**src/rtl/ram_ctrl_pkg.sv**
```systemverilog
// Shared types and helpers for the ram_2w4r controllers.
package ram_ctrl_pkg;

  typedef enum logic {
    ST_INIT = 1'b0,
    ST_RUN  = 1'b1
  } state_t;

  // Bits needed to index n items (n >= 2).
  function automatic int unsigned clog2(input int unsigned n);
    int unsigned r;
    r = 0;
    for (int unsigned v = n - 1; v != 0; v = v >> 1) r++;
    return r;
  endfunction

endpackage

```
**src/rtl/ram_2w4r_wr_ctrl_if.sv**
```systemverilog
// Requester-side and RAM write-port bundle of the ram_2w4r write controller.
interface ram_2w4r_wr_ctrl_if #(
  parameter int unsigned NUM_REQ        = 4,
  parameter int unsigned RAM_ADDR_WIDTH = 6,
  parameter int unsigned RAM_DATA_WIDTH = 32
);

  logic [NUM_REQ-1:0]                req_val;
  logic [NUM_REQ*RAM_ADDR_WIDTH-1:0] req_addr;
  logic [NUM_REQ*RAM_DATA_WIDTH-1:0] req_data;
  logic [NUM_REQ-1:0]                req_rdy;
  logic                              init_done;
  logic                              w0_val;
  logic [RAM_ADDR_WIDTH-1:0]         w0_addr;
  logic [RAM_DATA_WIDTH-1:0]         w0_data;
  logic                              w1_val;
  logic [RAM_ADDR_WIDTH-1:0]         w1_addr;
  logic [RAM_DATA_WIDTH-1:0]         w1_data;

  modport master (
    output req_val, req_addr, req_data,
    input  req_rdy, init_done,
    input  w0_val, w0_addr, w0_data, w1_val, w1_addr, w1_data
  );

  modport slave (
    input  req_val, req_addr, req_data,
    output req_rdy, init_done,
    output w0_val, w0_addr, w0_data, w1_val, w1_addr, w1_data
  );

endinterface

```
**src/rtl/rr_pick2.sv**
```systemverilog
// Round-robin picker granting up to two requesters per cycle; the second
// grant must target an address different from the first.
module rr_pick2
  import ram_ctrl_pkg::*;
#(
  parameter int unsigned NUM_REQ    = 4,
  parameter int unsigned ADDR_WIDTH = 6,
  parameter int unsigned PTR_WIDTH  = clog2(NUM_REQ)
) (
  input  logic [NUM_REQ-1:0]            req_val,
  input  logic [NUM_REQ*ADDR_WIDTH-1:0] req_addr,
  input  logic [PTR_WIDTH-1:0]          ptr,
  output logic [NUM_REQ-1:0]            gnt0,
  output logic [NUM_REQ-1:0]            gnt1,
  output logic [PTR_WIDTH-1:0]          sel0,
  output logic [PTR_WIDTH-1:0]          sel1,
  output logic [PTR_WIDTH-1:0]          next_ptr
);

  logic [ADDR_WIDTH-1:0] addr_a [NUM_REQ];
  logic                  found0;
  logic                  found1;
  logic [ADDR_WIDTH-1:0] addr0;
  logic [PTR_WIDTH-1:0]  idx;

  for (genvar i = 0; i < int'(NUM_REQ); i++) begin : g_unpack
    assign addr_a[i] = req_addr[i*ADDR_WIDTH +: ADDR_WIDTH];
  end

  // Scan from ptr; port 0 takes the first requester, port 1 the next one
  // whose address differs from port 0's (colliding requesters stay pending).
  always_comb begin
    gnt0     = '0;
    gnt1     = '0;
    sel0     = '0;
    sel1     = '0;
    found0   = 1'b0;
    found1   = 1'b0;
    addr0    = '0;
    idx      = '0;
    next_ptr = ptr;
    for (int unsigned k = 0; k < NUM_REQ; k++) begin
      idx = PTR_WIDTH'((32'(ptr) + k) % NUM_REQ);
      if (req_val[idx]) begin
        if (!found0) begin
          gnt0[idx] = 1'b1;
          sel0      = idx;
          found0    = 1'b1;
          addr0     = addr_a[idx];
          next_ptr  = PTR_WIDTH'((32'(idx) + 32'd1) % NUM_REQ);
        end else if (!found1 && (addr_a[idx] != addr0)) begin
          gnt1[idx] = 1'b1;
          sel1      = idx;
          found1    = 1'b1;
          next_ptr  = PTR_WIDTH'((32'(idx) + 32'd1) % NUM_REQ);
        end
      end
    end
  end

endmodule

```
**src/rtl/ram_2w4r_wr_ctrl.sv**
```systemverilog
// Write-side controller for ram_2w4r: sweeps all entries to INIT_VAL after
// reset, then arbitrates requesters onto the two RAM write ports.
module ram_2w4r_wr_ctrl
  import ram_ctrl_pkg::*;
#(
  parameter int unsigned                NUM_REQ        = 4,
  parameter int unsigned                RAM_DEPTH      = 64,
  parameter int unsigned                RAM_ADDR_WIDTH = 6,
  parameter int unsigned                RAM_DATA_WIDTH = 32,
  parameter logic [RAM_DATA_WIDTH-1:0]  INIT_VAL       = '0
) (
  input  logic                 clk,
  input  logic                 rst_n,
  ram_2w4r_wr_ctrl_if.slave    bus
);

  localparam int unsigned PTR_WIDTH = clog2(NUM_REQ);
  localparam int unsigned CNT_WIDTH = RAM_ADDR_WIDTH + 1;
  localparam logic [CNT_WIDTH-1:0] DEPTH = CNT_WIDTH'(RAM_DEPTH);

  state_t                    state;
  logic [CNT_WIDTH-1:0]      cnt;
  logic [CNT_WIDTH-1:0]      cnt_p1;
  logic [CNT_WIDTH-1:0]      cnt_p2;
  logic [PTR_WIDTH-1:0]      ptr;
  logic [PTR_WIDTH-1:0]      next_ptr;
  logic [PTR_WIDTH-1:0]      sel0;
  logic [PTR_WIDTH-1:0]      sel1;
  logic [NUM_REQ-1:0]        gnt0;
  logic [NUM_REQ-1:0]        gnt1;
  logic                      any0;
  logic                      any1;
  logic [RAM_ADDR_WIDTH-1:0] addr_a [NUM_REQ];
  logic [RAM_DATA_WIDTH-1:0] data_a [NUM_REQ];

  for (genvar i = 0; i < int'(NUM_REQ); i++) begin : g_unpack
    assign addr_a[i] = bus.req_addr[i*RAM_ADDR_WIDTH +: RAM_ADDR_WIDTH];
    assign data_a[i] = bus.req_data[i*RAM_DATA_WIDTH +: RAM_DATA_WIDTH];
  end

  rr_pick2 #(
    .NUM_REQ    (NUM_REQ),
    .ADDR_WIDTH (RAM_ADDR_WIDTH),
    .PTR_WIDTH  (PTR_WIDTH)
  ) u_pick (
    .req_val  (bus.req_val),
    .req_addr (bus.req_addr),
    .ptr      (ptr),
    .gnt0     (gnt0),
    .gnt1     (gnt1),
    .sel0     (sel0),
    .sel1     (sel1),
    .next_ptr (next_ptr)
  );

  assign any0        = |gnt0;
  assign any1        = |gnt1;
  assign cnt_p1      = cnt + CNT_WIDTH'(1);
  assign cnt_p2      = cnt + CNT_WIDTH'(2);
  assign bus.req_rdy = (state == ST_RUN) ? (gnt0 | gnt1) : '0;

  // Sweep FSM plus registered RAM write ports; counter is one bit wider than
  // the address so odd depths finish without wrapping.
  always_ff @(posedge clk or negedge rst_n) begin
    if (!rst_n) begin
      state         <= ST_INIT;
      cnt           <= '0;
      ptr           <= '0;
      bus.init_done <= 1'b0;
      bus.w0_val    <= 1'b0;
      bus.w0_addr   <= '0;
      bus.w0_data   <= '0;
      bus.w1_val    <= 1'b0;
      bus.w1_addr   <= '0;
      bus.w1_data   <= '0;
    end else begin
      case (state)
        ST_INIT: begin
          bus.w0_val  <= 1'b1;
          bus.w0_addr <= cnt[RAM_ADDR_WIDTH-1:0];
          bus.w0_data <= INIT_VAL;
          bus.w1_val  <= (cnt_p1 < DEPTH);
          bus.w1_addr <= cnt_p1[RAM_ADDR_WIDTH-1:0];
          bus.w1_data <= INIT_VAL;
          cnt         <= cnt_p2;
          if (cnt_p2 >= DEPTH) begin
            state         <= ST_RUN;
            bus.init_done <= 1'b1;
          end
        end
        ST_RUN: begin
          bus.w0_val <= any0;
          bus.w1_val <= any1;
          if (any0) begin
            bus.w0_addr <= addr_a[sel0];
            bus.w0_data <= data_a[sel0];
            ptr         <= next_ptr;
          end
          if (any1) begin
            bus.w1_addr <= addr_a[sel1];
            bus.w1_data <= data_a[sel1];
          end
        end
      endcase
    end
  end

endmodule

```
**src/flat_wrapper.sv**
```systemverilog
// flat-port wrapper written by rule: the top's interface ports become plain ports
module ram_2w4r_wr_ctrl_flat import ram_ctrl_pkg::*;
#(
  parameter int unsigned                NUM_REQ        = 4,
  parameter int unsigned                RAM_DEPTH      = 64,
  parameter int unsigned                RAM_ADDR_WIDTH = 6,
  parameter int unsigned                RAM_DATA_WIDTH = 32,
  parameter logic [RAM_DATA_WIDTH-1:0]  INIT_VAL       = '0
)
  (clk, rst_n, bus_req_val, bus_req_addr, bus_req_data, bus_req_rdy, bus_init_done, bus_w0_val, bus_w0_addr, bus_w0_data, bus_w1_val, bus_w1_addr, bus_w1_data);
  ram_2w4r_wr_ctrl_if #(.NUM_REQ(NUM_REQ), .RAM_ADDR_WIDTH(RAM_ADDR_WIDTH), .RAM_DATA_WIDTH(RAM_DATA_WIDTH)) bus_i ();
  input  logic clk;
  input  logic rst_n;
  input wire logic [$bits(bus_i.req_val)-1:0] bus_req_val;
  input wire logic [$bits(bus_i.req_addr)-1:0] bus_req_addr;
  input wire logic [$bits(bus_i.req_data)-1:0] bus_req_data;
  output wire logic [$bits(bus_i.req_rdy)-1:0] bus_req_rdy;
  output wire logic [$bits(bus_i.init_done)-1:0] bus_init_done;
  output wire logic [$bits(bus_i.w0_val)-1:0] bus_w0_val;
  output wire logic [$bits(bus_i.w0_addr)-1:0] bus_w0_addr;
  output wire logic [$bits(bus_i.w0_data)-1:0] bus_w0_data;
  output wire logic [$bits(bus_i.w1_val)-1:0] bus_w1_val;
  output wire logic [$bits(bus_i.w1_addr)-1:0] bus_w1_addr;
  output wire logic [$bits(bus_i.w1_data)-1:0] bus_w1_data;
  assign bus_i.req_val = bus_req_val;
  assign bus_i.req_addr = bus_req_addr;
  assign bus_i.req_data = bus_req_data;
  assign bus_req_rdy = bus_i.req_rdy;
  assign bus_init_done = bus_i.init_done;
  assign bus_w0_val = bus_i.w0_val;
  assign bus_w0_addr = bus_i.w0_addr;
  assign bus_w0_data = bus_i.w0_data;
  assign bus_w1_val = bus_i.w1_val;
  assign bus_w1_addr = bus_i.w1_addr;
  assign bus_w1_data = bus_i.w1_data;
  ram_2w4r_wr_ctrl #(.NUM_REQ(NUM_REQ), .RAM_DEPTH(RAM_DEPTH), .RAM_ADDR_WIDTH(RAM_ADDR_WIDTH), .RAM_DATA_WIDTH(RAM_DATA_WIDTH), .INIT_VAL(INIT_VAL)) u_core (.clk(clk), .rst_n(rst_n), .bus(bus_i));
endmodule
```
**config.mk**
```make
export PLATFORM = asap7
export DESIGN_NAME = ram_2w4r_wr_ctrl_flat
export DESIGN_NICKNAME = d
export VERILOG_FILES = /design/src/rtl/ram_ctrl_pkg.sv /design/src/rtl/ram_2w4r_wr_ctrl_if.sv /design/src/rtl/rr_pick2.sv /design/src/rtl/ram_2w4r_wr_ctrl.sv /design/src/flat_wrapper.sv
export SDC_FILE = /design/constraint.sdc
export NUM_CORES = 1
export LEC_CHECK = 0
export ABC_AREA = 1
export BUFFER_PORTS_ARGS = -buffer_cell BUFx2_ASAP7_75t_R
export CAP_MARGIN = 10
export CORE_ASPECT_RATIO = 0.9
export CORE_UTILIZATION = 58
export CORNER = WC
export CTS_BUF_LIST = BUFx2_ASAP7_75t_R BUFx4_ASAP7_75t_R BUFx8_ASAP7_75t_R
export DETAILED_ROUTE_END_ITERATION = 12
export PLACE_DENSITY = 0.88
export SETUP_SLACK_MARGIN = 30.0
export SLEW_MARGIN = 20
export SYNTH_ARGS = -nofsm -noshare
export SYNTH_HDL_FRONTEND = slang
export SYNTH_SLANG_ARGS = --single-unit
```
**constraint.sdc**
```tcl
# times in ps, capacitances in fF
create_clock -name clk -period 1070 [get_ports clk]
set_clock_uncertainty 5 [all_clocks]
set_input_delay 160.5 -clock clk [delete_from_list [all_inputs] [get_ports clk]]
set_output_delay 160.5 -clock clk [all_outputs]
set_load 5 [all_outputs]
```
**asap7_excerpts/config.mk**
```make
# From asap7/config.mk (excerpt)
# A value set with ?= is a default, which the design's own settings replace.
export DONT_USE_CELLS          = *x1p*_ASAP7* *xp*_ASAP7*
export DONT_USE_CELLS          += SDF* ICG*
export IO_PLACER_H             ?= M4
export IO_PLACER_V             ?= M5
export PLACE_DENSITY ?= 0.60
export MIN_ROUTING_LAYER       ?= M2
export MIN_CLK_ROUTING_LAYER   ?= M4
export MAX_ROUTING_LAYER       ?= M7
```
**asap7_excerpts/tech.lef**
```lef
# From asap7/lef/asap7_tech_1x_201209.lef (excerpt)
LAYER M2
  TYPE ROUTING ;
  DIRECTION HORIZONTAL ;
  WIDTH 0.018 ;
  PITCH 0.045 0.036 ;
END M2
LAYER M3
  TYPE ROUTING ;
  DIRECTION VERTICAL ;
  PITCH 0.036 ;
  WIDTH 0.018 ;
END M3
LAYER M4
  TYPE ROUTING ;
  DIRECTION HORIZONTAL ;
  PITCH 0.048 ;
  WIDTH 0.024 ;
END M4
LAYER M5
  TYPE ROUTING ;
  DIRECTION VERTICAL ;
  PITCH 0.048 ;
  WIDTH 0.024 ;
END M5
LAYER M6
  TYPE ROUTING ;
  DIRECTION HORIZONTAL ;
  PITCH 0.064 ;
  WIDTH 0.032 ;
END M6
LAYER M7
  TYPE ROUTING ;
  DIRECTION VERTICAL ;
  PITCH 0.064 ;
  WIDTH 0.032 ;
  TYPE ROUTING ;
  DIRECTION VERTICAL ;
END M7
# From asap7/lef/asap7sc7p5t_28_R_1x_220121a.lef (excerpt)
SITE asap7sc7p5t
  CLASS CORE ;
  SIZE 0.054 BY 0.270 ;
END asap7sc7p5t
```
**asap7_excerpts/setRC.tcl**
```tcl
# From asap7/setRC.tcl (excerpt)
# Resistance in kohm and capacitance in fF, per um of wire. Final timing uses extracted values instead.
set_layer_rc -layer M2 -resistance 4.62311E-02 -capacitance 1.84542E-01
set_layer_rc -layer M3 -resistance 3.63251E-02 -capacitance 1.53955E-01
set_layer_rc -layer M4 -resistance 2.03083E-02 -capacitance 1.89434E-01
set_layer_rc -layer M5 -resistance 1.93005E-02 -capacitance 1.71593E-01
set_layer_rc -layer M6 -resistance 1.18619E-02 -capacitance 1.76146E-01
set_layer_rc -layer M7 -resistance 1.25311E-02 -capacitance 1.47030E-01
set_wire_rc -signal -resistance 3.23151E-02 -capacitance 1.73323E-01
set_wire_rc -clock -resistance 5.13971E-02 -capacitance 1.44549E-01
```
**asap7_excerpts/cells.lib**
```liberty
/* Excerpt of the cell library that the flow read, with its values unchanged. It holds, for a
   selection of cell families, the type with the most instances after synthesis of run 1. Some cells
   of the worst setup path after synthesis of run 1 are included. Some of that path's arcs have
   their delay table, with only the index points near the path's slews and loads. The other tables
   are samples, cut to their first index points. All files have the units and conditions of the
   first. Everything else is left out. */
/* asap7/lib/NLDM/asap7sc7p5t_INVBUF_RVT_SS_nldm_220122.lib.gz */
library (asap7sc7p5t_INVBUF_RVT_SS_nldm_211120) {
  delay_model : table_lookup;
  capacitive_load_unit (1,ff);
  leakage_power_unit : "1pW";
  time_unit : "1ps";
  voltage_unit : "1V";
  nom_temperature : 100;
  nom_voltage : 0.63;
  operating_conditions (PVT_0P63V_100C) {
    process : 1;
    temperature : 100;
    voltage : 0.63;
  }
  lu_table_template (delay_template_7x7_x1) {
    variable_1 : input_net_transition;
    variable_2 : total_output_net_capacitance;
  }
  cell (BUFx2_ASAP7_75t_R) {
    area : 0.0729;
    pin (Y) {
      direction : output;
      function : "A";
      timing () {
        related_pin : "A";
        timing_sense : positive_unate;
        timing_type : combinational;
        cell_fall (delay_template_7x7_x1) {
          index_1 ("20, 40, 80");
          index_2 ("5.76, 11.52");
          values ( \
            "45.5072, 60.0092", \
            "52.5143, 66.8659", \
            "64.2226, 78.8034" \
          );
        }
      }
    }
    pin (A) {
      direction : input;
      capacitance : 0.5065;
    }
  }
  cell (INVx1_ASAP7_75t_R) {
    area : 0.04374;
    leakage_power () {
      value : 707.158;
    }
    pin (Y) {
      direction : output;
      function : "!A";
      timing () {
        related_pin : "A";
        timing_sense : negative_unate;
        timing_type : combinational;
        cell_fall (delay_template_7x7_x1) {
          index_1 ("5, 10, 20, 40, 80");
          index_2 ("0.72, 1.44, 2.88");
          values ( \
            "8.10077, 11.6397, 18.61", \
            "10.0385, 13.475, 20.5114", \
            "13.3213, 17.2632, 24.2587", \
            "17.9629, 23.5335, 31.9242", \
            "24.2246, 32.2549, 44.0278" \
          );
        }
      }
    }
    pin (A) {
      direction : input;
      capacitance : 0.578766;
    }
  }
}
/* asap7/lib/NLDM/asap7sc7p5t_OA_RVT_SS_nldm_211120.lib.gz */
library (asap7sc7p5t_OA_RVT_SS_nldm_211120) {
  lu_table_template (delay_template_7x7_x1) {
    variable_1 : input_net_transition;
    variable_2 : total_output_net_capacitance;
  }
  cell (OAI21x1_ASAP7_75t_R) {
    area : 0.11664;
    leakage_power () {
      value : 1909.21;
    }
    pin (Y) {
      direction : output;
      function : "(!A1 * !A2) + (!B)";
      timing () {
        related_pin : "A2";
        timing_sense : negative_unate;
        timing_type : combinational;
        cell_fall (delay_template_7x7_x1) {
          index_1 ("20, 40");
          index_2 ("0.72, 1.44, 2.88");
          values ( \
            "14.9205, 18.25, 24.5321", \
            "18.8855, 22.7291, 29.7873" \
          );
        }
      }
    }
    pin (A1) {
      direction : input;
      capacitance : 1.02824;
    }
    pin (A2) {
      direction : input;
      capacitance : 0.874367;
    }
    pin (B) {
      direction : input;
      capacitance : 1.16756;
    }
  }
}
/* asap7/lib/NLDM/asap7sc7p5t_SIMPLE_RVT_SS_nldm_211120.lib.gz */
library (asap7sc7p5t_SIMPLE_RVT_SS_nldm_211120) {
  lu_table_template (delay_template_7x7_x1) {
    variable_1 : input_net_transition;
    variable_2 : total_output_net_capacitance;
  }
  power_lut_template (power_template_7x7_x1) {
    variable_1 : input_transition_time;
    variable_2 : total_output_net_capacitance;
  }
  cell (NAND2x1_ASAP7_75t_R) {
    area : 0.08748;
    leakage_power () {
      value : 1019.9;
    }
    pin (Y) {
      direction : output;
      function : "(!A) + (!B)";
    }
    pin (A) {
      direction : input;
      capacitance : 0.924899;
    }
    pin (B) {
      direction : input;
      capacitance : 0.924444;
    }
  }
  cell (NAND2x2_ASAP7_75t_R) {
    area : 0.1458;
    pin (Y) {
      direction : output;
      function : "(!A) + (!B)";
      timing () {
        related_pin : "A";
        timing_sense : negative_unate;
        timing_type : combinational;
        cell_rise (delay_template_7x7_x1) {
          index_1 ("20, 40");
          index_2 ("5.76, 11.52");
          values ( \
            "34.3372, 53.0471", \
            "42.0363, 60.6491" \
          );
        }
      }
    }
    pin (A) {
      direction : input;
      capacitance : 1.79122;
    }
    pin (B) {
      direction : input;
      capacitance : 1.91095;
    }
  }
  cell (NOR2x1_ASAP7_75t_R) {
    area : 0.08748;
    leakage_power () {
      value : 1352.53;
    }
    pin (Y) {
      direction : output;
      function : "(!A * !B)";
      timing () {
        related_pin : "B";
        timing_sense : negative_unate;
        timing_type : combinational;
        cell_rise (delay_template_7x7_x1) {
          index_1 ("20, 40");
          index_2 ("1.44, 2.88, 5.76");
          values ( \
            "21.2471, 30.6211, 48.9933", \
            "26.8619, 36.9603, 55.316" \
          );
        }
      }
      internal_power () {
        related_pin : "B";
        rise_power (power_template_7x7_x1) {
          index_1 ("5, 10");
          index_2 ("0.72, 1.44, 2.88");
          values ( \
            "0.179063, 0.181669, 0.1831", \
            "0.174262, 0.177388, 0.180003" \
          );
        }
      }
    }
    pin (A) {
      direction : input;
      capacitance : 0.940205;
    }
    pin (B) {
      direction : input;
      capacitance : 0.955654;
    }
  }
}
```
# Cells and area after synthesis of run 1, for the excerpt's cell types
# synth_cell_usage
cell,count,area_um2
NOR2x1,214,18.721
INVx1,193,8.442
NAND2x1,191,16.709
OAI21x1,113,13.180
BUFx2,97,7.071
NAND2x2,5,0.729
other types (28),523,83.820
total,1336,148.672

# Slew, load and delay along the worst setup path after synthesis of run 1
# OpenSTA, ideal clock, no wires.
# synth_path_start
kind,input port to output port
input_arrival_ps,160.5
# synth_arcs
cell,pins,edges,in_slew_ps,fanout,load_fF,arc_delay_ps,out_arrival_ps
INVx1,A to Y,rise to fall,0.0,2,1.85,11.8,172.3
NOR2x1,B to Y,fall to rise,20.6,2,1.83,24.0,196.2
OAI21x1,A2 to Y,rise to fall,34.1,1,1.73,22.8,219.0
NAND2x2,A to Y,fall to rise,26.9,7,5.99,37.7,256.7
NOR2x1,A to Y,rise to fall,54.4,2,2.86,40.6,297.3
NAND2x2,B to Y,fall to rise,43.9,7,6.91,44.5,341.9
INVx2,A to Y,rise to fall,62.9,5,4.56,33.8,375.7
AOI21x1,A2 to Y,fall to rise,36.5,1,0.86,23.1,398.8
XNOR2x2,B to Y,rise to fall,32.1,1,0.92,57.2,456.1
NAND2x1,B to Y,fall to rise,16.4,2,1.82,23.6,479.6
INVx1,A to Y,rise to fall,37.0,1,0.89,18.5,498.2
NAND2x1,A to Y,fall to rise,18.7,2,2.34,30.5,528.7
OAI21x1,B to Y,rise to fall,44.1,2,1.68,27.7,556.4
NOR3x1,A to Y,fall to rise,30.5,2,1.77,27.2,583.7
AOI21x1,A2 to Y,rise to fall,40.5,1,0.95,19.9,603.6
BUFx4f,A to Y,fall to fall,26.3,8,7.91,41.1,644.7
BUFx2,A to Y,fall to fall,26.9,10,10.98,61.0,705.8
AOI21x1,A2 to Y,fall to rise,60.6,1,5.00,56.3,762.1
# synth_capture
t_arrival_ps,762.1
required_ps,904.5
slack_ps,142.4

==> results of run 1 <==
==> layer usage <==
layer	track usage, %	wire, um	part of all wire, %
M2	33.0	1200	30
M3	28.8	1940	48
M4	4.65	705	17
M5	4.80	209	5.2
M6	0	0	0
M7	0	0	0
==> repair_timing <==
item | 4_1_cts | 5_1_grt
hold endpoints to repair | 0 | 0
setup endpoints to repair | 42 | 5
setup buffers | 6 | 10
gates resized for setup | 7 | 10
pin swaps | 3 | 5
==> cell type report <==
type	instances	area [um^2]
Clock buffer	10	0.991
Clock inverter	6	0.539
Fill cell	1345	80.4
Inverter	197	8.69
Multi-Input combinational cell	922	96.1
Sequential cell	88	33.4
Tap cell	110	3.21
Tie cell	88	3.85
Timing Repair Buffer	294	23.1
==> critical path, delay by kind of cell (launching register included) <==
| family | cells | cell delay, ps |
|---|---|---|
| simple gates | 6 | 204 |
| buf+inv | 4 | 171 |
| compound gates | 6 | 217 |
| xor+xnor | 1 | 58 |
| flops | 1 | 99 |
==> kinds of logic after synthesis <==
logic type | synth area share, %
AND/OR/NAND/NOR | 31.2
other | 0.0294
buffers and inverters | 13.0
XOR/XNOR | 3.02
flip-flops | 22.4
AO/OA/AOI/OAI | 30.4
==> state kept, by name, indices dropped and copies added, names as in the netlist <==
| register | count |
|---|---|
| u_core.state | 1 |
| u_core.bus.w0_val | 1 |
| u_core.bus.w0_addr | 6 |
| u_core.ptr | 2 |
| u_core.bus.w0_data | 32 |
| u_core.bus.w1_val | 1 |
| u_core.cnt | 6 |
| u_core.bus.init_done | 1 |
| u_core.bus.w1_data | 32 |
| u_core.bus.w1_addr | 6 |
==> cell usage after synthesis (3+ instances only) <==
master / n / area share, %
AND2x2: 60 / 3.5
AND3x1: 11 / 0.65
AO21x1: 68 / 4.0
AO221x1: 37 / 3.6
AO32x1: 34 / 2.7
AOI21x1: 41 / 3.2
AOI22x1: 34 / 3.3
BUFx2: 97 / 4.8
BUFx3: 17 / 1.0
BUFx4f: 4 / 0.31
BUFx6f: 9 / 0.88
DFFASRHQNx1: 88 / 22
INVx1: 193 / 5.7
INVx2: 3 / 0.12
NAND2x1: 191 / 11
NAND2x2: 5 / 0.49
NAND3x1: 13 / 1.4
NOR2x1: 214 / 13
NOR2x2: 4 / 0.39
NOR3x1: 3 / 0.32
OA211x2: 41 / 3.2
OA21x2: 15 / 1.0
OAI21x1: 113 / 8.9
OR3x1: 4 / 0.24
XNOR2x2: 5 / 0.54
XOR2x2: 23 / 2.5
==> worst min path at each step <==
stage                     slack, ps  depth (start not counted)                endpoint              startpoint
after floorplan                  95                          2   u_core.bus.w1_addr[3]   u_core.bus.w1_addr[3]
after global placement           93                          2  u_core.bus.w0_data[28]  u_core.bus.w0_data[28]
final                            60                          1   u_core.bus.w0_addr[0]                   rst_n
after CTS                        94                          2   u_core.bus.w0_data[6]   u_core.bus.w0_data[6]
after detailed placement         94                          2   u_core.bus.w0_data[8]   u_core.bus.w0_data[8]
after global routing             56                          1   u_core.bus.w0_addr[0]                   rst_n
==> per-stage QoR <==
stage          hold slack, ps  utilization (%)
2_1_floorplan            95.0                -
3_3_place_gp             93.5             66.2
3_5_place_dp             94.2             66.2
4_1_cts                  93.5             67.0
5_1_grt                  55.6             67.9
6_report                 60.1             67.9
==> reports/results.ini, run 1 <==
[status]
status=completed

[cts]
h-tree-depth=3
ctsHoldBuffers=0
clock_sinks=88
numCtsBuffers=9
clkTransAtPathRegs_ps=43
cts_buffer_depth=2
clock-root-buffer=BUFx4
cts_tree=built
clk_latency_ps=98

[sta]
period_minus_slack_ps=1020
tns_ps=0
hold_viol=0
timing_max_transition_violations_final=0
timing.fmax_ghz=0.980
fin_ws_ps=49.9
tightest_slew_ps=247
setup_viol=0
slew_headroom_pct=22.9
fin_crit_sh_pct=95.3
rsz0062_at_grt=no

[synth]
synthArstFlopShare_pct=100
ys_warn_count=1
ys_ff_latch=88
syn_area_um2=149
ys_seq_area_share_pct=22.4
yosys_most_used_dff=DFFASRHQNx1
postSynthCellCount=1336
synth_cell_type_count=34
synth_area_per_cell_um2=0.111

[route]
wl_per_cell_um=2.36
totalWireLength_mm=4.05
vias=13100
drtIter0Drc=301
dr.pass1.iters=4
ant_nets=0
detail_route.drc_violations=0
via_per_inst=7.65

[global_route]
grt_pass1_wl_mm=6.12
grt_max_degree=82
grt_pass1_vias=11900
grt_overflow_total=0
grt_use_total_pct=14.6

[die]
initial_core_util_pct=59.4
coreArea_um2=250
fp.dieW_um=18.9
die_h_um=17.2
ios=241
rows=55
dieArea_um2=324

[final_layout]
final_cell_mix=BUFx2, NOR2x1, INVx1
final_common_cell=BUFx2
finalNonFillerCells=1715
fin_area_um2=170
diodes=0
area_delta_synth_final_pct=14.2
drive_gt1_share_pct=29.3
nNetsFinal=1758

[worst_setup_path]
max_stage_delay_ps=99
critPathLaunch=u_core.ptr[0]
crit_top_cell=OAI21x1
endpoint=bus_req_rdy[2]
path_max_fanout=13
cp.required_ps=905
r2r_start=u_core.ptr[0]
crit_type=flip-flop to primary output
reg2reg_slack_ps=73
crit_path_end_kind=primary output
r2r_end=u_core.bus.w1_data[25]
path_cells=BUFx6f > BUFx3 > NOR2x1 > OAI21x1 > NAND2x2 > OAI21x1 > XOR2x2 > NOR2x1 > INVx1 > OAI21x1 > NOR2x2 > NOR2x2 > NAND2x1 > OAI21x1 > AOI22x1 > AOI21x1 > BUFx2
cp_slowest_cell=DFFASRHQNx1
startpoint_type=flip-flop
arrival_ps=855
reg2reg_depth=23

[placed_design]
place_inst=1679
port_buffers=240
hpwl_mm=3.02
postPlaceCellArea_um2=166
post-place-ws_ps=1.55
globalplace.congestion=0.622

[flow_run]
maxCapViolations=0

[worst_hold_path]
hold_path.class=input pin to async pin

Power of run 1 is left out: the tool's default activity adds up to more than one toggle a clock period on the data nets, which glitch-free logic cannot reach.
==> run 2, diff against run 1 <==
CELL_PAD_IN_SITES_DETAIL_PLACEMENT = 0   (was default)
CELL_PAD_IN_SITES_GLOBAL_PLACEMENT = 1   (was default)
CORE_UTILIZATION = 44   (was 58)
CTS_BUF_LIST = BUFx8_ASAP7_75t_R   (was BUFx2_ASAP7_75t_R BUFx4_ASAP7_75t_R BUFx8_ASAP7_75t_R)
PLACE_DENSITY = default   (was 0.88)
PLACE_DENSITY_LB_ADDON = 0.1   (was default)
==> reports/results.ini, run 2 (synthesis results as in run 1) <==
[status]
status=completed

[global_route]
grt_pass1_vias=11500
grt_use_total_pct=12.2
grt_pass1_wl_mm=6.38
grt_max_degree=67
grt_overflow_total=0

[worst_setup_path]
startpoint_type=flip-flop
path_cells=BUFx2 > BUFx4 > AND2x2 > OAI21x1 > OAI21x1 > NAND2x1 > XOR2x2 > NOR2x1 > INVx1 > OAI21x1 > NOR2x2 > NOR2x2 > NAND2x1 > OAI21x1 > AOI22x1 > AOI21x1 > BUFx2
crit_path_end_kind=primary output
crit_type=flip-flop to primary output
reg2reg_slack_ps=58
cp.required_ps=905
cp_slowest_cell=DFFASRHQNx1
crit_top_cell=OAI21x1
arrival_ps=855
max_stage_delay_ps=103
path_max_fanout=25

[die]
coreArea_um2=334
ios=241
initial_core_util_pct=44.5
fp.dieW_um=21.4
dieArea_um2=416
rows=64
die_h_um=19.4

[final_layout]
finalNonFillerCells=1730
diodes=0
final_cell_mix=BUFx2, NOR2x1, INVx1
drive_gt1_share_pct=29.1
largestRegisters=u_core.bus.w0_data x32, u_core.bus.w1_data x32
final_common_cell=BUFx2
area_delta_synth_final_pct=15.0
nNetsFinal=1755

[sta]
fin_crit_sh_pct=95.3
tns_ps=0
hold_viol=0
timing.fmax_ghz=0.980
setup_viol=0
period_minus_slack_ps=1020
rsz0062_at_grt=yes
slew_headroom_pct=25.6
timing_max_transition_violations_final=0
tightest_slew_ps=238

[route]
ant_nets=0
wl_per_cell_um=2.45
drtIter0Drc=272
via_per_inst=7.36
vias=12700
dr.pass1.iters=6
detail_route.drc_violations=0
totalWireLength_mm=4.25

[cts]
clk_latency_ps=81
numCtsBuffers=9
cts_buffer_depth=2
clkTransAtPathRegs_ps=27
cts_tree=built
clock-root-buffer=BUFx8
h-tree-depth=3
clock_sinks=88
ctsHoldBuffers=0

[placed_design]
place_inst=1703
port_buffers=240
hpwl_mm=3.14
globalplace.congestion=0.586

[flow_run]
maxCapViolations=0

[worst_hold_path]
hold_path.class=input pin to async pin

## run 2: metrics by stage
step / utilization, % / hold WS (ps) / area, um^2 / worst slack (ps)
floorplan: - / 95.0 / 152 / 142
global placement: 49.9 / 94.2 / 167 / 71.3
detailed placement: 50.0 / 94.2 / 167 / 57.4
CTS: 51.0 / 94.0 / 170 / 51.1
global route: 51.2 / 84.6 / 171 / 22.4
finish: 51.2 / 87.8 / 171 / 49.8
## run 2: layer usage
| layer | routed length, um | GRT usage [%] | vias to the layer above |
|---|---|---|---|
| M6 | 0 | 0 | 0 |
| M4 | 460 | 3.66 | 173 |
| M1 | - | - | 4761 |
| M5 | 171 | 3.44 | 0 |
| M7 | 0 | 0 | - |
| M2 | 1760 | 30.5 | 6855 |
| M3 | 1860 | 22.2 | 947 |
## run 2: layout make-up
type                       instances  area, um^2
fill                            1996         163
multi-input combinational        922        96.0
sequential                        88        33.4
timing repair buffer             291        22.7
inverter                         197        8.69
tie                               88        3.85
tap                              128        3.73
clock buffer                      10        1.75
clock inverter                     6       0.744
## run 2: timing repair
action | 4_1_cts | 5_1_grt
cloned | 0 | 0
setup buffers | 8 | 2
pin swaps | 0 | 1
gates resized for setup | 2 | 7
endpoints found under the setup margin | 4 | 3
## run 2: critical path, delay by kind of cell (launching register included)
family / cells / cell delay, ps
flip-flops: 1 / 103
AND/OR/NAND/NOR: 6 / 213
AO/OA/AOI/OAI: 6 / 199
buffers and inverters: 4 / 190
XOR/XNOR: 1 / 49
## run 2: path summary, 6_finish.rpt
path,start,endpoint,depth (start not counted)
max,u_core.ptr[0],bus_req_rdy[2],17
min,rst_n,u_core.bus.w0_data[4],1
max in group asynchronous,rst_n,u_core.ptr[0],3
max reg2reg,u_core.ptr[0],u_core.bus.w1_data[21],22
min reg2reg,u_core.bus.w0_data[23],u_core.bus.w0_data[23],2
min in group clk,u_core.bus.w0_data[23],u_core.bus.w0_data[23],2
Power of run 2 is left out for the same reason.
==> run 3, diff against run 2 <==
SYNTH_HIERARCHICAL = 1   (was default)
SYNTH_MINIMUM_KEEP_SIZE = 0   (was default)
==> reports/results.ini, run 3 <==
[status]
status=completed

[sta]
slew_headroom_pct=28.5
tightest_slew_ps=229
rsz0062_at_grt=no
fin_crit_sh_pct=94.2
tns_ps=0
period_minus_slack_ps=1008
timing_max_transition_violations_final=0
timing.fmax_ghz=0.992
setup_viol=0
hold_viol=0
fin_ws_ps=61.9

[synth]
ys_ff_latch=88
syn_area_um2=148
synth_cell_type_count=35
synth_top_area_share_pct=22.5
yosysMostFrequentCell=NAND2x1
synthTopCellsByArea=DFFASRHQNx1, OAI21x1, NAND2x1, NOR2x1, AOI21x1
ys_warn_count=34
ys_seq_area_share_pct=22.5
synth_common_cells=NAND2x1, INVx1, OAI21x1
synth_area_per_cell_um2=0.116
yosys_most_used_dff=DFFASRHQNx1
synthArstFlopShare_pct=100
yosys.area.top_type=DFFASRHQNx1
postSynthCellCount=1277

[die]
dieArea_um2=415
ios=241
initial_core_util_pct=44.4
fp.dieW_um=21.4
die_h_um=19.4
rows=64
coreArea_um2=334

[route]
via_per_inst=6.96
detail_route.drc_violations=0
totalWireLength_mm=3.97
dr.pass1.iters=3
ant_nets=0
wl_per_cell_um=2.30
drtIter0Drc=184
vias=12000

[global_route]
grt_max_degree=66
grt_pass1_wl_mm=6.01
grt_pass1_vias=11100
grt_overflow_total=0
grt_use_total_pct=11.5

[cts]
clock_sinks=88
cts_buffer_depth=2
clk_latency_ps=81
h-tree-depth=3
numCtsBuffers=9
clkTransAtPathRegs_ps=28
cts_tree=built
clock-root-buffer=BUFx8

[worst_hold_path]
hold_path.class=flip-flop to flip-flop

[final_layout]
finalNonFillerCells=1727
drive_gt1_share_pct=30.0
largestRegisters=u_core/bus.w0_data x32, u_core/bus.w1_data x32
nNetsFinal=1753
final_cell_mix=BUFx2, NAND2x1, INVx1
final_common_cell=BUFx2
diodes=0
fillerInstances=1977
area_delta_synth_final_pct=17.0

[worst_setup_path]
crit_type=flip-flop to primary output
path_max_fanout=8
cp.required_ps=905
startpoint_type=flip-flop
arrival_ps=843
crit_path_end_kind=primary output

[placed_design]
port_buffers=240
hpwl_mm=3.08
post-place-ws_ps=24.4
globalplace.congestion=0.594
place_inst=1695

[flow_run]
maxCapViolations=0

==> run 3: per-stage QoR <==
step | utilization, % | area, um^2 | hold slack [ps]
after floorplan | - | 152 | 73.3
after global placement | 50.7 | 169 | 76.0
after detailed placement | 50.7 | 169 | 77.2
after CTS | 51.6 | 172 | 77.4
after global routing | 52.0 | 174 | 80.8
final | 52.0 | 174 | 77.1
==> run 3: layer usage <==
metal,vias up,track usage [%],wire [um]
M7,-,0,0
M6,0,0,0
M4,146,2.93,324
M2,6574,27.6,1620
M3,684,22.6,1880
M5,0,3.13,144
M1,4623,-,-
==> run 3: critical path, stage by stage (launching register included) <==
cell	delay [ps]
DFFASRHQNx1	111
INVx4	38
BUFx6f	38
XNOR2x2	68
BUFx6f	37
OR2x2	39
NAND2x1	28
OAI21x1	27
XOR2x2	58
NAND2x1	23
NOR2x2	26
NAND2x2	24
NAND2x2	28
INVx2	18
OR3x2	70
OAI21x1	37
OA21x2	40
BUFx2	42
==> run 3: cell type report <==
| class | count | area (um^2) | share of cell area (%) |
|---|---|---|---|
| repair buffers | 302 | 24.1 | 13.9 |
| tie cells | 88 | 3.85 | 2.22 |
| well taps | 128 | 3.73 | 2.15 |
| clock buffers | 9 | 1.57 | 0.906 |
| multi-input cells | 890 | 96.5 | 55.6 |
| flip-flops and latches | 88 | 33.4 | 19.2 |
| clock inverters | 6 | 0.671 | 0.386 |
| inverters | 216 | 9.90 | 5.70 |
==> run 3: path summary, 6_finish.rpt <==
check	startpoint	to	slack [ps]	cells past startpoint
worst max-delay path	u_core/ptr[0]	bus_req_rdy[2]	62	17
worst min-delay path	u_core/bus.init_done	u_core/bus.init_done	77	1
worst max register to register	u_core/ptr[0]	u_core/bus.w1_data[17]	74	21
worst min register to register	u_core/bus.init_done	u_core/bus.init_done	77	1
max in group asynchronous	rst_n	u_core/bus.w0_data[2]	788	2
min in group asynchronous	rst_n	u_core/bus.w0_data[15]	87	1
==> run 3: logic make-up (layout without fill, tap and decap cells) <==
| group | Yosys count | count (layout) | share of synthesized area [%] |
|---|---|---|---|
| xor+xnor | 22 | 22 | 2.38 |
| compound gates | 439 | 439 | 35.4 |
| simple gates | 429 | 429 | 27.2 |
| flops | 88 | 88 | 22.5 |
| buf+inv | 298 | 533 | 12.6 |
| other cells | 1 | 88 | 0.0295 |
==> run 3: what timing repair did <==
action,in CTS,in global routing
setup endpoints to repair,13,4
resized for setup,7,18
endpoints found under the hold margin,0,0
hold buffers,0,0
pin swaps,2,8
setup buffers,7,8
Power of run 3 is left out for the same reason.
